`config.mk`:
```
export PLATFORM = asap7
export DESIGN_NAME = sha256_padder_flat
export DESIGN_NICKNAME = d
export VERILOG_FILES = /design/src/rtl/sha256_padder_if.sv /design/src/rtl/sha256_padder.sv /design/src/flat_wrapper.sv
export SDC_FILE = /design/constraint.sdc
export NUM_CORES = 1
export LEC_CHECK = 0
export ABC_AREA = 1
export BUFFER_PORTS_ARGS = -buffer_cell BUFx2_ASAP7_75t_R
export CAP_MARGIN = 15
export CELL_PAD_IN_SITES_DETAIL_PLACEMENT = 0
export CELL_PAD_IN_SITES_GLOBAL_PLACEMENT = 1
export CORE_UTILIZATION = 48
export CORNER = TC
export CTS_BUF_LIST = BUFx8_ASAP7_75t_R
export DETAILED_ROUTE_END_ITERATION = 8
export PLACE_DENSITY_LB_ADDON = 0.3
export SYNTH_ARGS = -nofsm -noshare
export SYNTH_HDL_FRONTEND = slang
export SYNTH_SLANG_ARGS = --single-unit
```
`constraint.sdc`:
```
# times in ps, capacitances in fF
create_clock -name clk -period 510 [get_ports clk]
set_input_delay 0 -clock clk [delete_from_list [all_inputs] [get_ports clk]]
set_output_delay 0 -clock clk [all_outputs]
set_load 2 [all_outputs]
```
`src/rtl/sha256_padder_if.sv`:
```
// -----------------------------------------------------------------------------
// sha256_padder_if
//   Bundles the byte-stream input and the compression-core handshake of the
//   SHA-256 padder.
//   Byte stream : in_data, in_valid, in_last, in_empty (to padder), in_ready
//   Core side   : block_out, core_start, core_first_run (to core), core_ready
//   Status      : done, busy
//   slave  : seen from the padder
//   master : seen from the feeder / core / testbench
// -----------------------------------------------------------------------------
interface sha256_padder_if;
    logic [7:0]   in_data;
    logic         in_valid;
    logic         in_last;
    logic         in_empty;
    logic         in_ready;
    logic [511:0] block_out;
    logic         core_start;
    logic         core_first_run;
    logic         core_ready;
    logic         done;
    logic         busy;

    modport slave (
        input  in_data, in_valid, in_last, in_empty, core_ready,
        output in_ready, block_out, core_start, core_first_run, done, busy
    );

    modport master (
        output in_data, in_valid, in_last, in_empty, core_ready,
        input  in_ready, block_out, core_start, core_first_run, done, busy
    );
endinterface

```
`src/rtl/sha256_padder.sv`:
```
// -----------------------------------------------------------------------------
// sha256_padder
//   Packs a byte stream big-endian into 512-bit blocks, applies SHA-256
//   padding (0x80, zero fill, 64-bit big-endian bit length) and hands each
//   block to the compression core with a level start / first_run handshake.
//   done pulses for one cycle when the core holds the digest of the final
//   block of a message.
//
//   Ports:
//     clk    : clock
//     rst_n  : asynchronous active-low reset (core must be reset together)
//     bus    : sha256_padder_if.slave (byte stream in, core handshake out,
//              done/busy status)
//   Parameter:
//     CNT_W  : width of the message byte counter (wraps silently)
// -----------------------------------------------------------------------------
module sha256_padder #(
    parameter int unsigned CNT_W = 32
) (
    input  logic           clk,
    input  logic           rst_n,
    sha256_padder_if.slave bus
);

    typedef enum logic [2:0] {
        ABSORB,
        FINAL,
        SEND,
        WAIT_CLR,
        WAIT_SET,
        RELEASE,
        PAD2
    } state_t;

    state_t           state;
    logic [511:0]     blk;
    logic [6:0]       idx;           // bytes held in the current block, 0..64
    logic [CNT_W-1:0] cnt;           // message length in bytes
    logic             final_blk;     // block in flight is the last of the message
    logic             pad2_pending;  // an extra length-only block must follow
    logic             pad2_marker;   // that extra block starts with 0x80
    logic             in_ready_q;
    logic             core_start_q;
    logic             first_run_q;
    logic             done_q;
    logic             busy_q;

    logic [63:0]      bit_len;
    logic [9:0]       shamt;
    logic [511:0]     tail_mask;
    logic [511:0]     marker;
    logic [511:0]     final_pad;
    logic [511:0]     pad2_blk;
    logic             accept;

    assign accept  = bus.in_valid && in_ready_q;
    assign bit_len = 64'(cnt) << 3;

    // Bytes idx..63 of the block; with idx = 64 the shift empties both masks,
    // so a full block passes through FINAL untouched.
    assign shamt     = {idx, 3'b000};
    assign tail_mask = '1 >> shamt;
    assign marker    = {8'h80, 504'd0} >> shamt;

    always_comb begin
        final_pad = (blk & ~tail_mask) | marker;
        if (idx <= 7'd55) begin
            final_pad[63:0] = bit_len;
        end
    end

    assign pad2_blk = {(pad2_marker ? 8'h80 : 8'h00), 440'd0, bit_len};

    always_ff @(posedge clk or negedge rst_n) begin
        if (!rst_n) begin
            state        <= ABSORB;
            blk          <= '0;
            idx          <= '0;
            cnt          <= '0;
            final_blk    <= 1'b0;
            pad2_pending <= 1'b0;
            pad2_marker  <= 1'b0;
            in_ready_q   <= 1'b1;
            core_start_q <= 1'b0;
            first_run_q  <= 1'b1;
            done_q       <= 1'b0;
            busy_q       <= 1'b0;
        end else begin
            done_q <= 1'b0;
            case (state)
                ABSORB: begin
                    if (accept) begin
                        busy_q <= 1'b1;
                        if (bus.in_empty) begin
                            state      <= FINAL;
                            in_ready_q <= 1'b0;
                        end else begin
                            blk[9'd511 - {idx[5:0], 3'b000} -: 8] <= bus.in_data;
                            idx <= idx + 7'd1;
                            cnt <= cnt + 1'b1;
                            if (bus.in_last) begin
                                state      <= FINAL;
                                in_ready_q <= 1'b0;
                            end else if (idx == 7'd63) begin
                                state        <= SEND;
                                final_blk    <= 1'b0;
                                core_start_q <= 1'b1;
                                in_ready_q   <= 1'b0;
                            end
                        end
                    end
                end

                FINAL: begin
                    blk          <= final_pad;
                    core_start_q <= 1'b1;
                    state        <= SEND;
                    if (idx <= 7'd55) begin
                        final_blk <= 1'b1;
                    end else begin
                        // No room for the length: it goes in a second block,
                        // which carries the 0x80 only if this one is full.
                        final_blk    <= 1'b0;
                        pad2_pending <= 1'b1;
                        pad2_marker  <= (idx == 7'd64);
                    end
                end

                // core_ready may still be high from the previous block here.
                SEND: state <= WAIT_CLR;

                WAIT_CLR: begin
                    if (!bus.core_ready) begin
                        state <= WAIT_SET;
                    end
                end

                WAIT_SET: begin
                    if (bus.core_ready) begin
                        core_start_q <= 1'b0;
                        first_run_q  <= 1'b0;
                        state        <= RELEASE;
                        if (final_blk) begin
                            done_q      <= 1'b1;
                            idx         <= '0;
                            cnt         <= '0;
                            first_run_q <= 1'b1;
                            busy_q      <= 1'b0;
                        end
                    end
                end

                RELEASE: begin
                    if (pad2_pending) begin
                        state <= PAD2;
                    end else begin
                        state      <= ABSORB;
                        in_ready_q <= 1'b1;
                        final_blk  <= 1'b0;
                        if (!final_blk) begin
                            idx <= '0;
                            blk <= '0;
                        end
                    end
                end

                PAD2: begin
                    blk          <= pad2_blk;
                    pad2_pending <= 1'b0;
                    final_blk    <= 1'b1;
                    core_start_q <= 1'b1;
                    state        <= SEND;
                end

                default: state <= ABSORB;
            endcase
        end
    end

    assign bus.in_ready       = in_ready_q;
    assign bus.block_out      = blk;
    assign bus.core_start     = core_start_q;
    assign bus.core_first_run = first_run_q;
    assign bus.done           = done_q;
    assign bus.busy           = busy_q;

endmodule

```
`src/flat_wrapper.sv`:
```
// flat-port wrapper written by rule: the top's interface ports become plain ports
module sha256_padder_flat 
#(
    parameter int unsigned CNT_W = 32
)
  (clk, rst_n, bus_in_data, bus_in_valid, bus_in_last, bus_in_empty, bus_core_ready, bus_in_ready, bus_block_out, bus_core_start, bus_core_first_run, bus_done, bus_busy);
  sha256_padder_if bus_i ();
  input  logic clk;
  input  logic rst_n;
  input wire logic [$bits(bus_i.in_data)-1:0] bus_in_data;
  input wire logic [$bits(bus_i.in_valid)-1:0] bus_in_valid;
  input wire logic [$bits(bus_i.in_last)-1:0] bus_in_last;
  input wire logic [$bits(bus_i.in_empty)-1:0] bus_in_empty;
  input wire logic [$bits(bus_i.core_ready)-1:0] bus_core_ready;
  output wire logic [$bits(bus_i.in_ready)-1:0] bus_in_ready;
  output wire logic [$bits(bus_i.block_out)-1:0] bus_block_out;
  output wire logic [$bits(bus_i.core_start)-1:0] bus_core_start;
  output wire logic [$bits(bus_i.core_first_run)-1:0] bus_core_first_run;
  output wire logic [$bits(bus_i.done)-1:0] bus_done;
  output wire logic [$bits(bus_i.busy)-1:0] bus_busy;
  assign bus_i.in_data = bus_in_data;
  assign bus_i.in_valid = bus_in_valid;
  assign bus_i.in_last = bus_in_last;
  assign bus_i.in_empty = bus_in_empty;
  assign bus_i.core_ready = bus_core_ready;
  assign bus_in_ready = bus_i.in_ready;
  assign bus_block_out = bus_i.block_out;
  assign bus_core_start = bus_i.core_start;
  assign bus_core_first_run = bus_i.core_first_run;
  assign bus_done = bus_i.done;
  assign bus_busy = bus_i.busy;
  sha256_padder #(.CNT_W(CNT_W)) u_core (.clk(clk), .rst_n(rst_n), .bus(bus_i));
endmodule
```
`asap7_excerpts/config.mk`:
```
# Some lines of asap7/config.mk
# The design's config.mk overrides what is set with ?=.
export DONT_USE_CELLS          = *x1p*_ASAP7* *xp*_ASAP7*
export DONT_USE_CELLS          += SDF* ICG*
export PLACE_DENSITY ?= 0.60
export MIN_ROUTING_LAYER       ?= M2
export MIN_CLK_ROUTING_LAYER   ?= M4
export MAX_ROUTING_LAYER       ?= M7
```
`asap7_excerpts/tech.lef`:
```
# Some lines of asap7/lef/asap7_tech_1x_201209.lef
LAYER M2
  TYPE ROUTING ;
  DIRECTION HORIZONTAL ;
  WIDTH 0.018 ;
  PITCH 0.045 0.036 ;
END M2
LAYER M3
  TYPE ROUTING ;
  DIRECTION VERTICAL ;
  PITCH 0.036 ;
  WIDTH 0.018 ;
END M3
LAYER M4
  TYPE ROUTING ;
  DIRECTION HORIZONTAL ;
  PITCH 0.048 ;
  WIDTH 0.024 ;
END M4
LAYER M5
  TYPE ROUTING ;
  DIRECTION VERTICAL ;
  PITCH 0.048 ;
  WIDTH 0.024 ;
END M5
LAYER M6
  TYPE ROUTING ;
  DIRECTION HORIZONTAL ;
  PITCH 0.064 ;
  WIDTH 0.032 ;
END M6
LAYER M7
  TYPE ROUTING ;
  DIRECTION VERTICAL ;
  PITCH 0.064 ;
  WIDTH 0.032 ;
  TYPE ROUTING ;
  DIRECTION VERTICAL ;
END M7
# Some lines of asap7/lef/asap7sc7p5t_28_R_1x_220121a.lef
SITE asap7sc7p5t
  CLASS CORE ;
  SIZE 0.054 BY 0.270 ;
END asap7sc7p5t
```
`asap7_excerpts/setRC.tcl`:
```
# Some lines of asap7/setRC.tcl
# kohm/um and fF/um, for estimates until the routed wires are extracted.
set_layer_rc -layer M2 -resistance 4.62311E-02 -capacitance 1.84542E-01
set_layer_rc -layer M3 -resistance 3.63251E-02 -capacitance 1.53955E-01
set_layer_rc -layer M4 -resistance 2.03083E-02 -capacitance 1.89434E-01
set_layer_rc -layer M5 -resistance 1.93005E-02 -capacitance 1.71593E-01
set_layer_rc -layer M6 -resistance 1.18619E-02 -capacitance 1.76146E-01
set_layer_rc -layer M7 -resistance 1.25311E-02 -capacitance 1.47030E-01
set_wire_rc -signal -resistance 3.23151E-02 -capacitance 1.73323E-01
set_wire_rc -clock -resistance 5.13971E-02 -capacitance 1.44549E-01
```
`asap7_excerpts/cells.lib`:
```
/* Excerpt of the cell library that the flow read, with its values unchanged. It holds, for a
   selection of cell families, the type with the most instances after synthesis of run 1. Some cells
   of the worst setup path after layout of run 1 are included. Delay tables are given for some arcs
   of that path, cut to the rows and columns near its slews and loads. All files have the units and
   conditions of the first. Other cells, attributes and tables are omitted. */
/* asap7/lib/NLDM/asap7sc7p5t_INVBUF_RVT_TT_nldm_220122.lib.gz */
library (asap7sc7p5t_INVBUF_RVT_TT_nldm_211120) {
  delay_model : table_lookup;
  capacitive_load_unit (1,ff);
  leakage_power_unit : "1pW";
  time_unit : "1ps";
  voltage_unit : "1V";
  nom_temperature : 25;
  nom_voltage : 0.7;
  operating_conditions (PVT_0P7V_25C) {
    process : 1;
    temperature : 25;
    voltage : 0.7;
  }
  lu_table_template (delay_template_7x7_x1) {
    variable_1 : input_net_transition;
    variable_2 : total_output_net_capacitance;
  }
  cell (BUFx24_ASAP7_75t_R) {
    area : 0.4374;
    pin (Y) {
      direction : output;
      function : "A";
      timing () {
        related_pin : "A";
        timing_sense : positive_unate;
        timing_type : combinational;
        cell_fall (delay_template_7x7_x1) {
          index_1 ("20, 40, 80");
          index_2 ("23.04, 46.08, 92.16, 184.32");
          values ( \
            "33.0749, 38.2496, 47.2274, 63.7772", \
            "40.3835, 45.5676, 54.557, 71.0501", \
            "51.9473, 57.3235, 66.4244, 83.1014" \
          );
        }
      }
    }
    pin (A) {
      direction : input;
      capacitance : 2.35026;
    }
  }
  cell (INVx1_ASAP7_75t_R) {
    area : 0.04374;
    leakage_power () {
      value : 51.1588;
    }
    pin (Y) {
      direction : output;
      function : "!A";
    }
    pin (A) {
      direction : input;
      capacitance : 0.619928;
    }
  }
  cell (INVx2_ASAP7_75t_R) {
    area : 0.05832;
    pin (Y) {
      direction : output;
      function : "!A";
      timing () {
        related_pin : "A";
        timing_sense : negative_unate;
        timing_type : combinational;
        cell_rise (delay_template_7x7_x1) {
          index_1 ("40, 80");
          index_2 ("2.88, 5.76, 11.52");
          values ( \
            "20.0835, 27.8112, 39.6002", \
            "27.2426, 38.1003, 53.869" \
          );
        }
      }
    }
    pin (A) {
      direction : input;
      capacitance : 1.19281;
    }
  }
}
/* asap7/lib/NLDM/asap7sc7p5t_OA_RVT_TT_nldm_211120.lib.gz */
library (asap7sc7p5t_OA_RVT_TT_nldm_211120) {
  lu_table_template (delay_template_7x7_x1) {
    variable_1 : input_net_transition;
    variable_2 : total_output_net_capacitance;
  }
  cell (OAI21x1_ASAP7_75t_R) {
    area : 0.11664;
    leakage_power () {
      value : 140.085;
    }
    pin (Y) {
      direction : output;
      function : "(!A1 * !A2) + (!B)";
      timing () {
        related_pin : "A1";
        timing_sense : negative_unate;
        timing_type : combinational;
        cell_rise (delay_template_7x7_x1) {
          index_1 ("40, 80");
          index_2 ("0.72, 1.44");
          values ( \
            "19.4931, 23.4895", \
            "25.6414, 30.8957" \
          );
        }
      }
    }
    pin (A1) {
      direction : input;
      capacitance : 1.1124;
    }
    pin (A2) {
      direction : input;
      capacitance : 0.952497;
    }
    pin (B) {
      direction : input;
      capacitance : 1.25069;
    }
  }
}
/* asap7/lib/NLDM/asap7sc7p5t_SEQ_RVT_TT_nldm_220123.lib */
library (asap7sc7p5t_SEQ_RVT_TT_nldm_220123) {
  lu_table_template (delay_template_7x7) {
    variable_1 : input_net_transition;
    variable_2 : total_output_net_capacitance;
  }
  cell (DFFASRHQNx1_ASAP7_75t_R) {
    area : 0.37908;
    leakage_power () {
      value : 288.555;
    }
    pin (QN) {
      direction : output;
      function : "IQN";
      timing () {
        related_pin : "CLK";
        timing_sense : non_unate;
        timing_type : rising_edge;
        cell_fall (delay_template_7x7) {
          index_1 ("10, 20, 40");
          index_2 ("2.88, 5.76");
          values ( \
            "68.9454, 82.3745", \
            "72.3062, 85.7377", \
            "77.9739, 91.4094" \
          );
        }
      }
    }
    pin (CLK) {
      direction : input;
      capacitance : 0.462899;
    }
    pin (D) {
      direction : input;
      capacitance : 0.561679;
    }
    pin (RESETN) {
      direction : input;
      capacitance : 0.73979;
    }
    pin (SETN) {
      direction : input;
      capacitance : 1.07945;
    }
    ff (IQN,IQNN) {
      clear : "!SETN";
      clocked_on : "CLK";
      next_state : "!D";
      preset : "!RESETN";
    }
  }
}
/* asap7/lib/NLDM/asap7sc7p5t_SIMPLE_RVT_TT_nldm_211120.lib.gz */
library (asap7sc7p5t_SIMPLE_RVT_TT_nldm_211120) {
  lu_table_template (delay_template_7x7_x1) {
    variable_1 : input_net_transition;
    variable_2 : total_output_net_capacitance;
  }
  cell (AND3x1_ASAP7_75t_R) {
    area : 0.08748;
    pin (Y) {
      direction : output;
      function : "(A * B * C)";
      timing () {
        related_pin : "A";
        timing_sense : positive_unate;
        timing_type : combinational;
        cell_rise (delay_template_7x7_x1) {
          index_1 ("20, 40, 80, 160");
          index_2 ("1.44, 2.88, 5.76");
          values ( \
            "29.7847, 36.242, 48.0587", \
            "34.7693, 41.3084, 53.1461", \
            "41.366, 47.9587, 60.032", \
            "50.8046, 57.4809, 69.4922" \
          );
        }
      }
    }
    pin (A) {
      direction : input;
      capacitance : 0.589755;
    }
    pin (B) {
      direction : input;
      capacitance : 0.553015;
    }
    pin (C) {
      direction : input;
      capacitance : 0.55229;
    }
  }
  cell (NAND2x1_ASAP7_75t_R) {
    area : 0.08748;
    leakage_power () {
      value : 91.2355;
    }
    pin (Y) {
      direction : output;
      function : "(!A) + (!B)";
    }
    pin (A) {
      direction : input;
      capacitance : 0.990183;
    }
    pin (B) {
      direction : input;
      capacitance : 0.990331;
    }
  }
  cell (NOR2x1_ASAP7_75t_R) {
    area : 0.08748;
    pin (Y) {
      direction : output;
      function : "(!A * !B)";
      timing () {
        related_pin : "B";
        timing_sense : negative_unate;
        timing_type : combinational;
        cell_fall (delay_template_7x7_x1) {
          index_1 ("40, 80");
          index_2 ("1.44, 2.88, 5.76");
          values ( \
            "19.5744, 26.2043, 36.3938", \
            "25.9605, 35.1044, 48.7026" \
          );
        }
      }
    }
    pin (A) {
      direction : input;
      capacitance : 1.00136;
    }
    pin (B) {
      direction : input;
      capacitance : 1.01718;
    }
  }
  cell (OR3x1_ASAP7_75t_R) {
    area : 0.08748;
    pin (Y) {
      direction : output;
      function : "(A) + (B) + (C)";
      timing () {
        related_pin : "C";
        timing_sense : positive_unate;
        timing_type : combinational;
        cell_fall (delay_template_7x7_x1) {
          index_1 ("5, 10, 20, 40");
          index_2 ("5.76, 11.52");
          values ( \
            "47.77, 66.8839", \
            "48.8835, 68.0187", \
            "50.9759, 70.111", \
            "54.7112, 73.8859" \
          );
        }
      }
    }
    pin (A) {
      direction : input;
      capacitance : 0.591509;
    }
    pin (B) {
      direction : input;
      capacitance : 0.553062;
    }
    pin (C) {
      direction : input;
      capacitance : 0.553348;
    }
  }
}
```
The excerpt's cells in the synthesized netlist of run 1 --
Cells by type:
- OAI21x1 | count 949, total area 110.691 sq um
- INVx1 | count 718, total area 31.405 sq um
- DFFASRHQNx1 | count 562, total area 213.043 sq um
- NAND2x1 | count 362, total area 31.668 sq um
- NOR2x1 | count 329, total area 28.781 sq um
- AND3x1 | count 306, total area 26.769 sq um
- OR3x1 | count 138, total area 12.072 sq um
- INVx2 | count 3, total area 0.175 sq um
- types not in the excerpt (26) | count 1100, total area 119.425 sq um
- total | count 4467, total area 574.029 sq um

Slew, load and delay along the final worst setup path of run 1 --
With extracted wires. A load is pins plus wire; the timer also models wire resistance, so a delay can differ from the table's value at that load.
Launch: path type register -> register, launch clock arrival 93.7 ps
Arc by arc:
- DFFASRHQNx1 | timing arc CLK to QN, transitions rise to fall, input wire delay 0.0 ps, input transition 15.6 ps, load capacitance 4.57 fF, cell delay 78.3 ps, arrival at the output 172.0 ps
- INVx2 | timing arc A to Y, transitions fall to rise, input wire delay 0.7 ps, input transition 52.0 ps, load capacitance 7.44 fF, cell delay 34.3 ps, arrival at the output 207.0 ps
- AND3x1 | timing arc A to Y, transitions rise to rise, input wire delay 0.3 ps, input transition 44.5 ps, load capacitance 5.68 fF, cell delay 53.2 ps, arrival at the output 260.5 ps
- NOR2x1 | timing arc B to Y, transitions rise to fall, input wire delay 0.6 ps, input transition 57.2 ps, load capacitance 3.51 fF, cell delay 32.5 ps, arrival at the output 293.6 ps
- BUFx24 | timing arc A to Y, transitions fall to fall, input wire delay 0.2 ps, input transition 37.3 ps, load capacitance 33.33 fF, cell delay 39.3 ps, arrival at the output 333.1 ps
- BUFx24 | timing arc A to Y, transitions fall to fall, input wire delay 6.7 ps, input transition 32.3 ps, load capacitance 84.28 fF, cell delay 37.7 ps, arrival at the output 377.4 ps
- AND2x4 | timing arc A to Y, transitions fall to fall, input wire delay 66.6 ps, input transition 212.7 ps, load capacitance 2.24 fF, cell delay 60.0 ps, arrival at the output 504.0 ps
- OR3x1 | timing arc C to Y, transitions fall to fall, input wire delay 0.2 ps, input transition 15.1 ps, load capacitance 8.94 fF, cell delay 59.9 ps, arrival at the output 564.1 ps
- OAI21x1 | timing arc A1 to Y, transitions fall to rise, input wire delay 0.4 ps, input transition 71.6 ps, load capacitance 0.63 fF, cell delay 23.7 ps, arrival at the output 588.2 ps
End of the path: data arrival time 588.2 ps, data required time 581.2 ps, setup slack -7.1 ps

==> impl_metrics.yaml, run 1 <==
final_layout:
  nets: 5550
  syn_to_final_growth_pct: 15.3
  num-fill-cells: 6839
  fin_util_pct: 55.9
  antenna-diode-count: 0
  stdcell_area_um2: 662
  layout_commonest_cell: "OAI21x1"
  drive_above_1_share_pct: 20.1
  mostFrequentLayoutCells: "949 x OAI21x1, 744 x INVx1, 565 x BUFx2, 562 x DFFASRHQNx1, 562 x TIEHIx1"
critical_path:
  reg2reg_depth: 8
  crit_fanout: 87
  r2r_start: "u_core.state[2]"
  critical_path_class: "reg2reg"
  critPathArrivalTime_ps: 588
  critPathLaunchType: "flip-flop"
  rr_endpoint: "u_core.bus.block_out[303]"
  cp.required_ps: 581
  ff2ff_setup_slack_ps: -7
  end_kind: "flip-flop"
route:
  vias_per_cell: 8.18
  vias: 48270
  antenna_left: 0
  wl_mm: 18.9
  wl_per_cell_um: 3.20
  firstDrtPassIters: 5
  dr.first_iter.drc_count: 1250
  drc: 0
power_and_ir_drop:
  p_total_mw: 4.54
  p_per_area_nw_per_um2: 6860
  vdd_drop_max_v: 0.00554
  leakage_nw: 552
timing:
  setup_viol: 32
  fin_tns_setup_ps: -122
  setup_slack_ps: -7.07
  tightest_slew_ps: 267
  relSlewSlack_pct: 16.4
  slew_violations: 0
  grt_setup_unrepaired: "false"
  finClkSkew_ps: 6.79
  fin_crit_ps: 517
  hold_violations: 0
  fmax_mhz: 1930
  post-route-period-util_pct: 101
grt:
  grt_overflow_total: 0
  grt_max_degree: 120
  grt_pass1_vias: 41158
  grt_pass1_wl_mm: 26.9
  grt_util_all_layers_pct: 16.4
floorplanning:
  core_area_um2: 1180
  fp-row-count: 127
  io_pins: 531
  die_w_um: 36.6
  initial_core_util_pct: 48.5
  fp.dieArea_um2: 1340
  die_y_um: 36.6
clocking:
  cts_root_buffer: "BUFx8"
  cts_tree: "built"
  clkSlewWorstSetupHoldPaths_ps: 16
  insertion_delay_ps: 96
  cts_buffers: 74
  clockBufferDepth: 3
  cts_sinks: 562
  htreeDepth: 3
synthesis:
  synth_seq_area_share_pct: 37.1
  synth-seq-cells: 562
  syn_avg_cell_area_um2: 0.129
  syn_area_um2: 574
  yosysUniqueCellTypes: 34
  syn_inst: 4467
  synth-warning-count: 1
placement:
  dpl-instance-area_um2: 640
  hpwl_mm: 13.9
  place.gp.congestion: 0.614
  numPortBuffers: 530
worst_hold_path:
  min_path_type: "in2async"
flow_run:
  cap_violations: 0
status:
  run_status: "finished with violations"
  violations: "negative setup slack"
stage by stage:
step	setup slack [ps]	hold slack [ps]	std cells
floorplan	115	-26.7	5028
global placement	15.8	23.9	5729
detailed placement	13.0	23.4	5729
CTS	12.6	0.902	5891
global route	1.95	3.31	5904
finish	-7.07	9.82	5904
flip-flops by register name, indices dropped and copies added, names as in the netlist:
register / count
u_core.pad2_pending: 1
u_core.pad2_marker: 1
u_core.cnt: 32
u_core.bus.block_out: 512
u_core.bus.done: 1
u_core.bus.core_start: 1
u_core.state: 3
u_core.final_blk: 1
u_core.idx: 7
u_core.bus.in_ready: 1
u_core.bus.core_first_run: 1
u_core.bus.busy: 1
per-layer routing:
| metal | track usage, % | vias to the layer above | wire length [um] |
|---|---|---|---|
| M7 | 0.115 | - | 16 |
| M6 | 0 | 2 | 8 |
| M5 | 3.52 | 14 | 611 |
| M4 | 5.28 | 566 | 2580 |
| M3 | 34.2 | 4048 | 9440 |
| M2 | 37.3 | 27311 | 6220 |
| M1 | - | 16329 | - |
cell families after synthesis:
logic type | Yosys count | share of synthesized area (%)
XOR/XNOR | 11 | 0.307
AND/OR/NAND/NOR | 1346 | 21.4
buffers and inverters | 1008 | 9.28
flip-flops | 562 | 37.1
AO/OA/AOI/OAI | 1539 | 31.9
other | 1 | 0.00762
power breakdown:
part	switching [mW]	internal [mW]	total [mW]	leakage, nW
Sequential	0.0699	0.871	0.941	79.9
Clock	0.508	0.608	1.12	22.7
Combinational	1.90	0.579	2.48	449
Total	2.48	2.06	4.54	552
worst max-delay path by stage:
| stage | from | depth (start not counted) | end |
|---|---|---|---|
| after detailed placement | u_core.idx[4] | 8 | u_core.bus.block_out[503] |
| after global routing | u_core.state[2] | 8 | u_core.bus.block_out[300] |
| after global placement | u_core.idx[4] | 8 | u_core.bus.block_out[503] |
| after CTS | u_core.idx[4] | 8 | u_core.bus.block_out[503] |
| after floorplan | u_core.state[0] | 10 | u_core.bus.block_out[30] |
| final | u_core.state[2] | 8 | u_core.bus.block_out[303] |
Yosys cell counts:
| master | number | area, um^2 |
|---|---|---|
| AND2x2 | 131 | 11.5 |
| AND3x1 | 306 | 26.8 |
| AND4x1 | 9 | 0.919 |
| AO21x1 | 77 | 6.74 |
| AO22x1 | 1 | 0.131 |
| AO32x1 | 1 | 0.117 |
| AOI211x1 | 29 | 5.07 |
| AOI21x1 | 178 | 20.8 |
| AOI221x1 | 1 | 0.204 |
| AOI22x1 | 142 | 20.7 |
| BUFx2 | 254 | 18.5 |
| BUFx3 | 27 | 2.36 |
| BUFx4f | 2 | 0.233 |
| BUFx6f | 4 | 0.583 |
| DFFASRHQNx1 | 562 | 213 |
| INVx1 | 718 | 31.4 |
| INVx2 | 3 | 0.175 |
| NAND2x1 | 362 | 31.7 |
| NAND2x2 | 5 | 0.729 |
| NAND3x1 | 39 | 6.25 |
| NOR2x1 | 329 | 28.8 |
| NOR2x2 | 8 | 1.17 |
| NOR3x1 | 15 | 2.41 |
| OA211x2 | 32 | 3.73 |
| OA21x2 | 84 | 8.57 |
| OA22x2 | 26 | 3.79 |
| OAI21x1 | 949 | 111 |
| OAI22x1 | 19 | 2.77 |
| OR2x2 | 1 | 0.0875 |
| OR3x1 | 138 | 12.1 |
| OR4x1 | 3 | 0.306 |
| TIEHIx1 | 1 | 0.0437 |
| XNOR2x2 | 3 | 0.481 |
| XOR2x2 | 8 | 1.28 |
critical path, stage by stage, from the launching register on:
cell,delay [ps]
DFFASRHQNx1,78
INVx2,34
AND3x1,53
NOR2x1,32
BUFx24,39
BUFx24,38
AND2x4,60
OR3x1,60
OAI21x1,24
timing repair:
item	in CTS	in global routing
endpoints found under the hold margin	252	26
hold buffers	36	1
setup buffers	0	11
endpoints found under the setup margin	0	46
cell type report:
class | instances | area, um^2 | share of cell area (%)
Multi-Input combinational cell | 2896 | 308 | 46.5
Sequential cell | 562 | 213 | 32.2
Timing Repair Buffer | 719 | 57.9 | 8.75
Inverter | 721 | 31.6 | 4.78
Tie cell | 562 | 24.6 | 3.71
Clock buffer | 90 | 15.7 | 2.38
Tap cell | 318 | 9.27 | 1.40
Clock inverter | 36 | 1.72 | 0.260
(Power assumes the default switching activity.)
==> run 2: changes to the inputs <==
--- a/config.mk
+++ b/config.mk
@@ -18,3 +18,4 @@
 export SYNTH_ARGS = -nofsm -noshare
 export SYNTH_HDL_FRONTEND = slang
 export SYNTH_SLANG_ARGS = --single-unit
+export TNS_END_PERCENT = 10
==> run 2 against run 1 <==
Effect of this change:
- power shrank 0.21%
- worst setup slack gained 10 ps
- final cell count is essentially flat
- sequential share of layout area is essentially flat
- the flow now finishes without violations
- clock-buffer cell count is the same
- final area is essentially flat
- register-to-register slack gained 10 ps
- critical path type unchanged
- utilization is essentially flat
- global-route usage is the same
- clock power is essentially flat
- critical endpoint is now u_core.bus.block_out[32]
==> impl_metrics.yaml, run 2 (same netlist as run 1, synthesis figures left out) <==
placement:
  numPortBuffers: 530
  place.gp.congestion: 0.614
  hpwl_mm: 13.9
  dpl.cell_count: 5729
worst_hold_path:
  min_path_type: "in2async"
final_layout:
  antenna-diode-count: 0
  regArea_um2: 213
  num-fill-cells: 6846
  drive_above_1_share_pct: 20.1
  largest_register_ffs: 512
  mostFrequentLayoutCells: "949 x OAI21x1, 744 x INVx1, 565 x BUFx2, 562 x DFFASRHQNx1, 562 x TIEHIx1"
  syn_to_final_growth_pct: 15.3
  nets: 5546
  multi_input_area_um2: 308
  layout_commonest_cell: "OAI21x1"
  fin_cells: 5900
critical_path:
  critical_path_class: "reg2reg"
  critPathArrivalTime_ps: 579
  rr_endpoint: "u_core.bus.block_out[32]"
  critPathLaunchType: "flip-flop"
  cp.required_ps: 582
  crit_fanout: 87
  slowest_stage: "DFFASRHQNx1"
  reg2reg_depth: 8
  ff2ff_setup_slack_ps: 3
  crit_top_cell: "BUFx24"
  end_kind: "flip-flop"
  crit_chain: "INVx2, AND3x1, NOR2x1, BUFx24, BUFx24, AND2x4, OR3x2, OAI21x1"
  critPathMaxStageDelay_ps: 79
  r2r_start: "u_core.state[2]"
status:
  run_status: "complete, no violations"
route:
  dr.first_iter.drc_count: 1250
  wl_mm: 18.9
  vias_per_cell: 8.17
  wl_per_cell_um: 3.20
  vias: 48178
  firstDrtPassIters: 5
  antenna_left: 0
  drc: 0
timing:
  hold_violations: 0
  setup_viol: 0
  post-route-period-util_pct: 99.4
  fin_crit_ps: 507
  slew_violations: 0
  tightest_slew_ps: 249
  grt_setup_unrepaired: "false"
  fmax_mhz: 1970
  relSlewSlack_pct: 22.1
  fin_tns_setup_ps: 0
  finClkSkew_ps: 6.77
floorplanning:
  die_w_um: 36.6
  io_pins: 531
  fp.dieArea_um2: 1340
  die_y_um: 36.6
  initial_core_util_pct: 48.5
  core_area_um2: 1180
  fp-row-count: 127
clocking:
  insertion_delay_ps: 96
  cts_root_buffer: "BUFx8"
  cts_sinks: 562
  clkSlewWorstSetupHoldPaths_ps: 16
  cts_tree: "built"
  htreeDepth: 3
  clockBufferDepth: 3
  cts_buffers: 74
flow_run:
  cap_violations: 0
grt:
  grt_max_degree: 120
  grt_pass1_wl_mm: 26.9
  grt_pass1_vias: 41158
  grt_overflow_total: 0
  grt_util_all_layers_pct: 16.4
power_and_ir_drop:
  leakage_nw: 551
  p_per_area_nw_per_um2: 6850
  vdd_drop_max_v: 0.00558
-- run 2: changes by cell type in the layout (fill, tap and decap cells not counted), sizes merged --
cell  before  now
BUF      809  805
-- run 2: worst max-delay path by stage --
stage                          from                         to  slack (ps)  cells past startpoint
floorplan           u_core.state[0]   u_core.bus.block_out[30]         115                     10
global placement      u_core.idx[4]  u_core.bus.block_out[503]          16                      8
detailed placement    u_core.idx[4]  u_core.bus.block_out[503]          13                      8
CTS                   u_core.idx[4]  u_core.bus.block_out[503]          13                      8
global route        u_core.state[2]  u_core.bus.block_out[293]           4                      9
finish              u_core.state[2]   u_core.bus.block_out[32]           3                      8
-- run 2: area by class of cell --
class                      instances  share of cell area, %
multi-input combinational       2896                   46.6
clock inverter                    36                  0.260
clock buffer                      90                   2.38
sequential                       562                   32.2
inverter                         721                   4.78
tie                              562                   3.72
tap                              318                   1.40
timing repair buffer             715                   8.70
-- run 2: report_power, final --
group	internal, mW	total (mW)	switching, mW
sequential	0.871	0.941	0.0701
clock	0.608	1.12	0.508
combinational	0.573	2.47	1.90
total	2.05	4.53	2.48
-- run 2: critical path: cells and delay by family (launching register included) --
kind	cells	cell delay, ps
compound gates	1	21
buf+inv	3	111
flops	1	79
simple gates	4	201
-- run 2: metal layers --
metal	global-route usage, %	vias up	wire, um	part of all wire (%)
M4	5.28	577	2560	14
M1	-	16321	-	-
M3	34.2	4034	9440	50
M5	3.52	22	617	3.3
M6	0	2	13	0.069
M7	0.115	-	16	0.085
M2	37.3	27222	6220	33
-- run 2: repair_timing --
action,in CTS,in global routing
hold buffers,36,1
endpoints found under the hold margin,252,26
setup endpoints to repair,0,46
setup buffers,0,7
-- run 2: metrics by stage --
stage / utilization, % / power, mW / cell area (um^2) / hold WS, ps / worst slack (ps)
detailed placement: 54.1 / 3.36 / 640 / 23.4 / 13.0
floorplan: - / 2.84 / 599 / -26.7 / 115
global route: 55.9 / 4.64 / 662 / 3.31 / 3.79
CTS: 55.8 / 4.47 / 660 / 0.902 / 12.6
global placement: 54.1 / 3.35 / 640 / 23.9 / 15.8
finish: 55.9 / 4.53 / 662 / 7.72 / 3.05
==> run 3: changes to the inputs <==
--- a/config.mk
+++ b/config.mk
@@ -10,10 +10,11 @@
 export CAP_MARGIN = 15
 export CELL_PAD_IN_SITES_DETAIL_PLACEMENT = 0
 export CELL_PAD_IN_SITES_GLOBAL_PLACEMENT = 1
-export CORE_UTILIZATION = 48
+export CORE_UTILIZATION = 52
 export CORNER = TC
 export CTS_BUF_LIST = BUFx8_ASAP7_75t_R
 export DETAILED_ROUTE_END_ITERATION = 8
+export GPL_TIMING_DRIVEN = 0
 export PLACE_DENSITY_LB_ADDON = 0.3
 export SYNTH_ARGS = -nofsm -noshare
 export SYNTH_HDL_FRONTEND = slang
==> constraint.sdc (replaced) <==
# times in ps, capacitances in fF
create_clock -name clk -period 586 [get_ports clk]
set_input_delay 0 -clock clk [delete_from_list [all_inputs] [get_ports clk]]
set_output_delay 0 -clock clk [all_outputs]
set_load 2 [all_outputs]
==> run 3 against run 2 <==
Effect of this change:
- via count is 4.0% higher
- global-route usage is 3.2 points higher
- utilization is 5.4 points higher
- fmax is 3.1% lower
- non-clock buffer count is 144 higher
- worst hold slack better by 0.21 ps
- worst setup slack better by 60 ps
- clock skew is 1.1 ps higher
- combinational power is 6% lower
- first-iteration DRC count is 12% lower
- final cell count is 2.3% higher
- final area is 1.3% higher
- critical path type unchanged
- largest cell class unchanged
- highest routed layer unchanged
==> impl_metrics.yaml, run 3 (same netlist as run 1, synthesis figures left out) <==
power_and_ir_drop:
  p_clk_share_pct: 23.8
  swShare_pct: 57.1
  p_per_area_nw_per_um2: 6140
  leakage_nw: 558
  power_frac_seq_pct: 19.4
  combPwrFrac_pct: 56.7
  p_int_mw: 1.76
  vdd_drop_max_v: 0.00358
  p_switching_mw: 2.35
timing:
  slew_violations: 0
  fmax_mhz: 1910
  post-route-period-util_pct: 89.3
  fin_tns_setup_ps: 0
  fin_hold_ws_ps: 7.94
  fin_crit_ps: 523
  tightest_slew_ps: 203
  hold_violations: 0
  grt_setup_unrepaired: "false"
  finClkSkew_ps: 7.82
  relSlewSlack_pct: 36.6
  setup_viol: 0
critical_path:
  rr_endpoint: "u_core.bus.block_out[236]"
  crit_end: "u_core.bus.block_out[236]"
  critPathArrivalTime_ps: 613
  cp.required_ps: 676
  critPathLaunchType: "flip-flop"
  crit_fanout: 10
  r2r_start: "u_core.state[1]"
  reg2reg_depth: 10
  critPathLaunch: "u_core.state[1]"
  critical_path_class: "reg2reg"
  end_kind: "flip-flop"
  ff2ff_setup_slack_ps: 63
final_layout:
  mostFrequentLayoutCells: "949 x OAI21x1, 816 x BUFx2, 746 x INVx1, 562 x DFFASRHQNx1, 562 x TIEHIx1"
  nets: 5690
  drive_above_1_share_pct: 22.0
  largest_register_ffs: 512
  syn_to_final_growth_pct: 16.7
  layout_commonest_cell: "OAI21x1"
  antenna-diode-count: 0
floorplanning:
  die_w_um: 35.2
  fp-row-count: 122
  io_pins: 531
  fp.dieArea_um2: 1240
  die_y_um: 35.2
  initial_core_util_pct: 52.6
  core_area_um2: 1090
clocking:
  insertion_delay_ps: 101
  clkSlewWorstSetupHoldPaths_ps: 14
  htreeDepth: 3
  cts_hold_buf: 41
  cts_root_buffer: "BUFx8"
  cts_sinks: 562
  cts_tree: "built"
  postCtsSetupRepairBufs: 0
  clockBufferDepth: 3
  cts_buffers: 74
grt:
  grt_pass1_vias: 42326
  grt_overflow_total: 0
  grt_max_degree: 91
  grt_util_all_layers_pct: 19.6
  grt_pass1_wl_mm: 28.5
route:
  firstDrtPassIters: 4
  wl_per_cell_um: 3.44
  vias_per_cell: 8.30
  dr.first_iter.drc_count: 1101
  vias: 50104
  antenna_left: 0
  drc: 0
  wl_mm: 20.7
placement:
  place.gp.congestion: 0.686
  hpwl_mm: 15.9
  numPortBuffers: 523
status:
  run_status: "complete, no violations"
flow_run:
  cap_violations: 0
worst_hold_path:
  min_path_type: "in2reg"
-- run 3: cell type report --
cell class,instances,area [um^2]
fill,6352,422
inverter,721,31.6
timing repair buffer,572,44.8
tap,306,8.92
buffer,287,21.7
tie,562,24.6
sequential,562,213
clock inverter,38,1.94
clock buffer,90,15.7
multi-input combinational,2896,308
-- run 3: worst min path at each step --
stage                              start                        end  slack, ps  cells past startpoint
final                       bus_in_empty            u_core.state[0]          8                      7
after global routing      bus_in_data[4]  u_core.bus.block_out[292]          4                      5
after detailed placement  bus_core_ready            u_core.state[2]         19                      2
after global placement    bus_core_ready            u_core.state[2]         19                      2
after floorplan                    rst_n  u_core.bus.core_first_run        -27                      0
after CTS                 bus_in_data[3]  u_core.bus.block_out[283]          1                      5
-- run 3: power by group through the flow --
stage / sequential, mW / combinational, mW / clock, mW
floorplan: 0.809 / 1.66 / 0
global placement: 0.816 / 2.23 / 0
detailed placement: 0.815 / 2.24 / 0
CTS: 0.799 / 2.26 / 0.972
global route: 0.801 / 2.35 / 1.01
finish: 0.798 / 2.33 / 0.980
-- run 3: layer usage --
layer	wire length, um	GRT usage, %	vias to the layer above	part of all wire (%)
M2	5970	40.3	27586	29
M7	16	0.135	-	0.077
M1	-	-	16612	-
M3	9850	39.1	4964	47
M6	92	0.546	10	0.44
M4	3660	10.2	871	18
M5	1160	6.62	61	5.6
-- run 3: critical path, stage by stage, from the launching register on --
cell and delay (ps):
DFFASRHQNx1 58, BUFx4f 29, INVx2 15, NOR2x1 22
NAND2x1 67, NOR2x1 84, INVx1 70, BUFx2 56
AOI21x1 46, AOI22x1 36, OAI21x1 13
-- run 3: stage by stage --
step	util, %	setup slack (ps)	cell area, um^2	total power [mW]	instances
after detailed placement	59.4	79.1	649	3.06	5865
after CTS	61.3	81.8	670	4.03	6034
after global routing	61.3	64.1	670	4.16	6034
after floorplan	-	191	599	2.47	5028
final	61.3	62.9	670	4.11	6034
after global placement	59.1	-773	646	3.04	5857
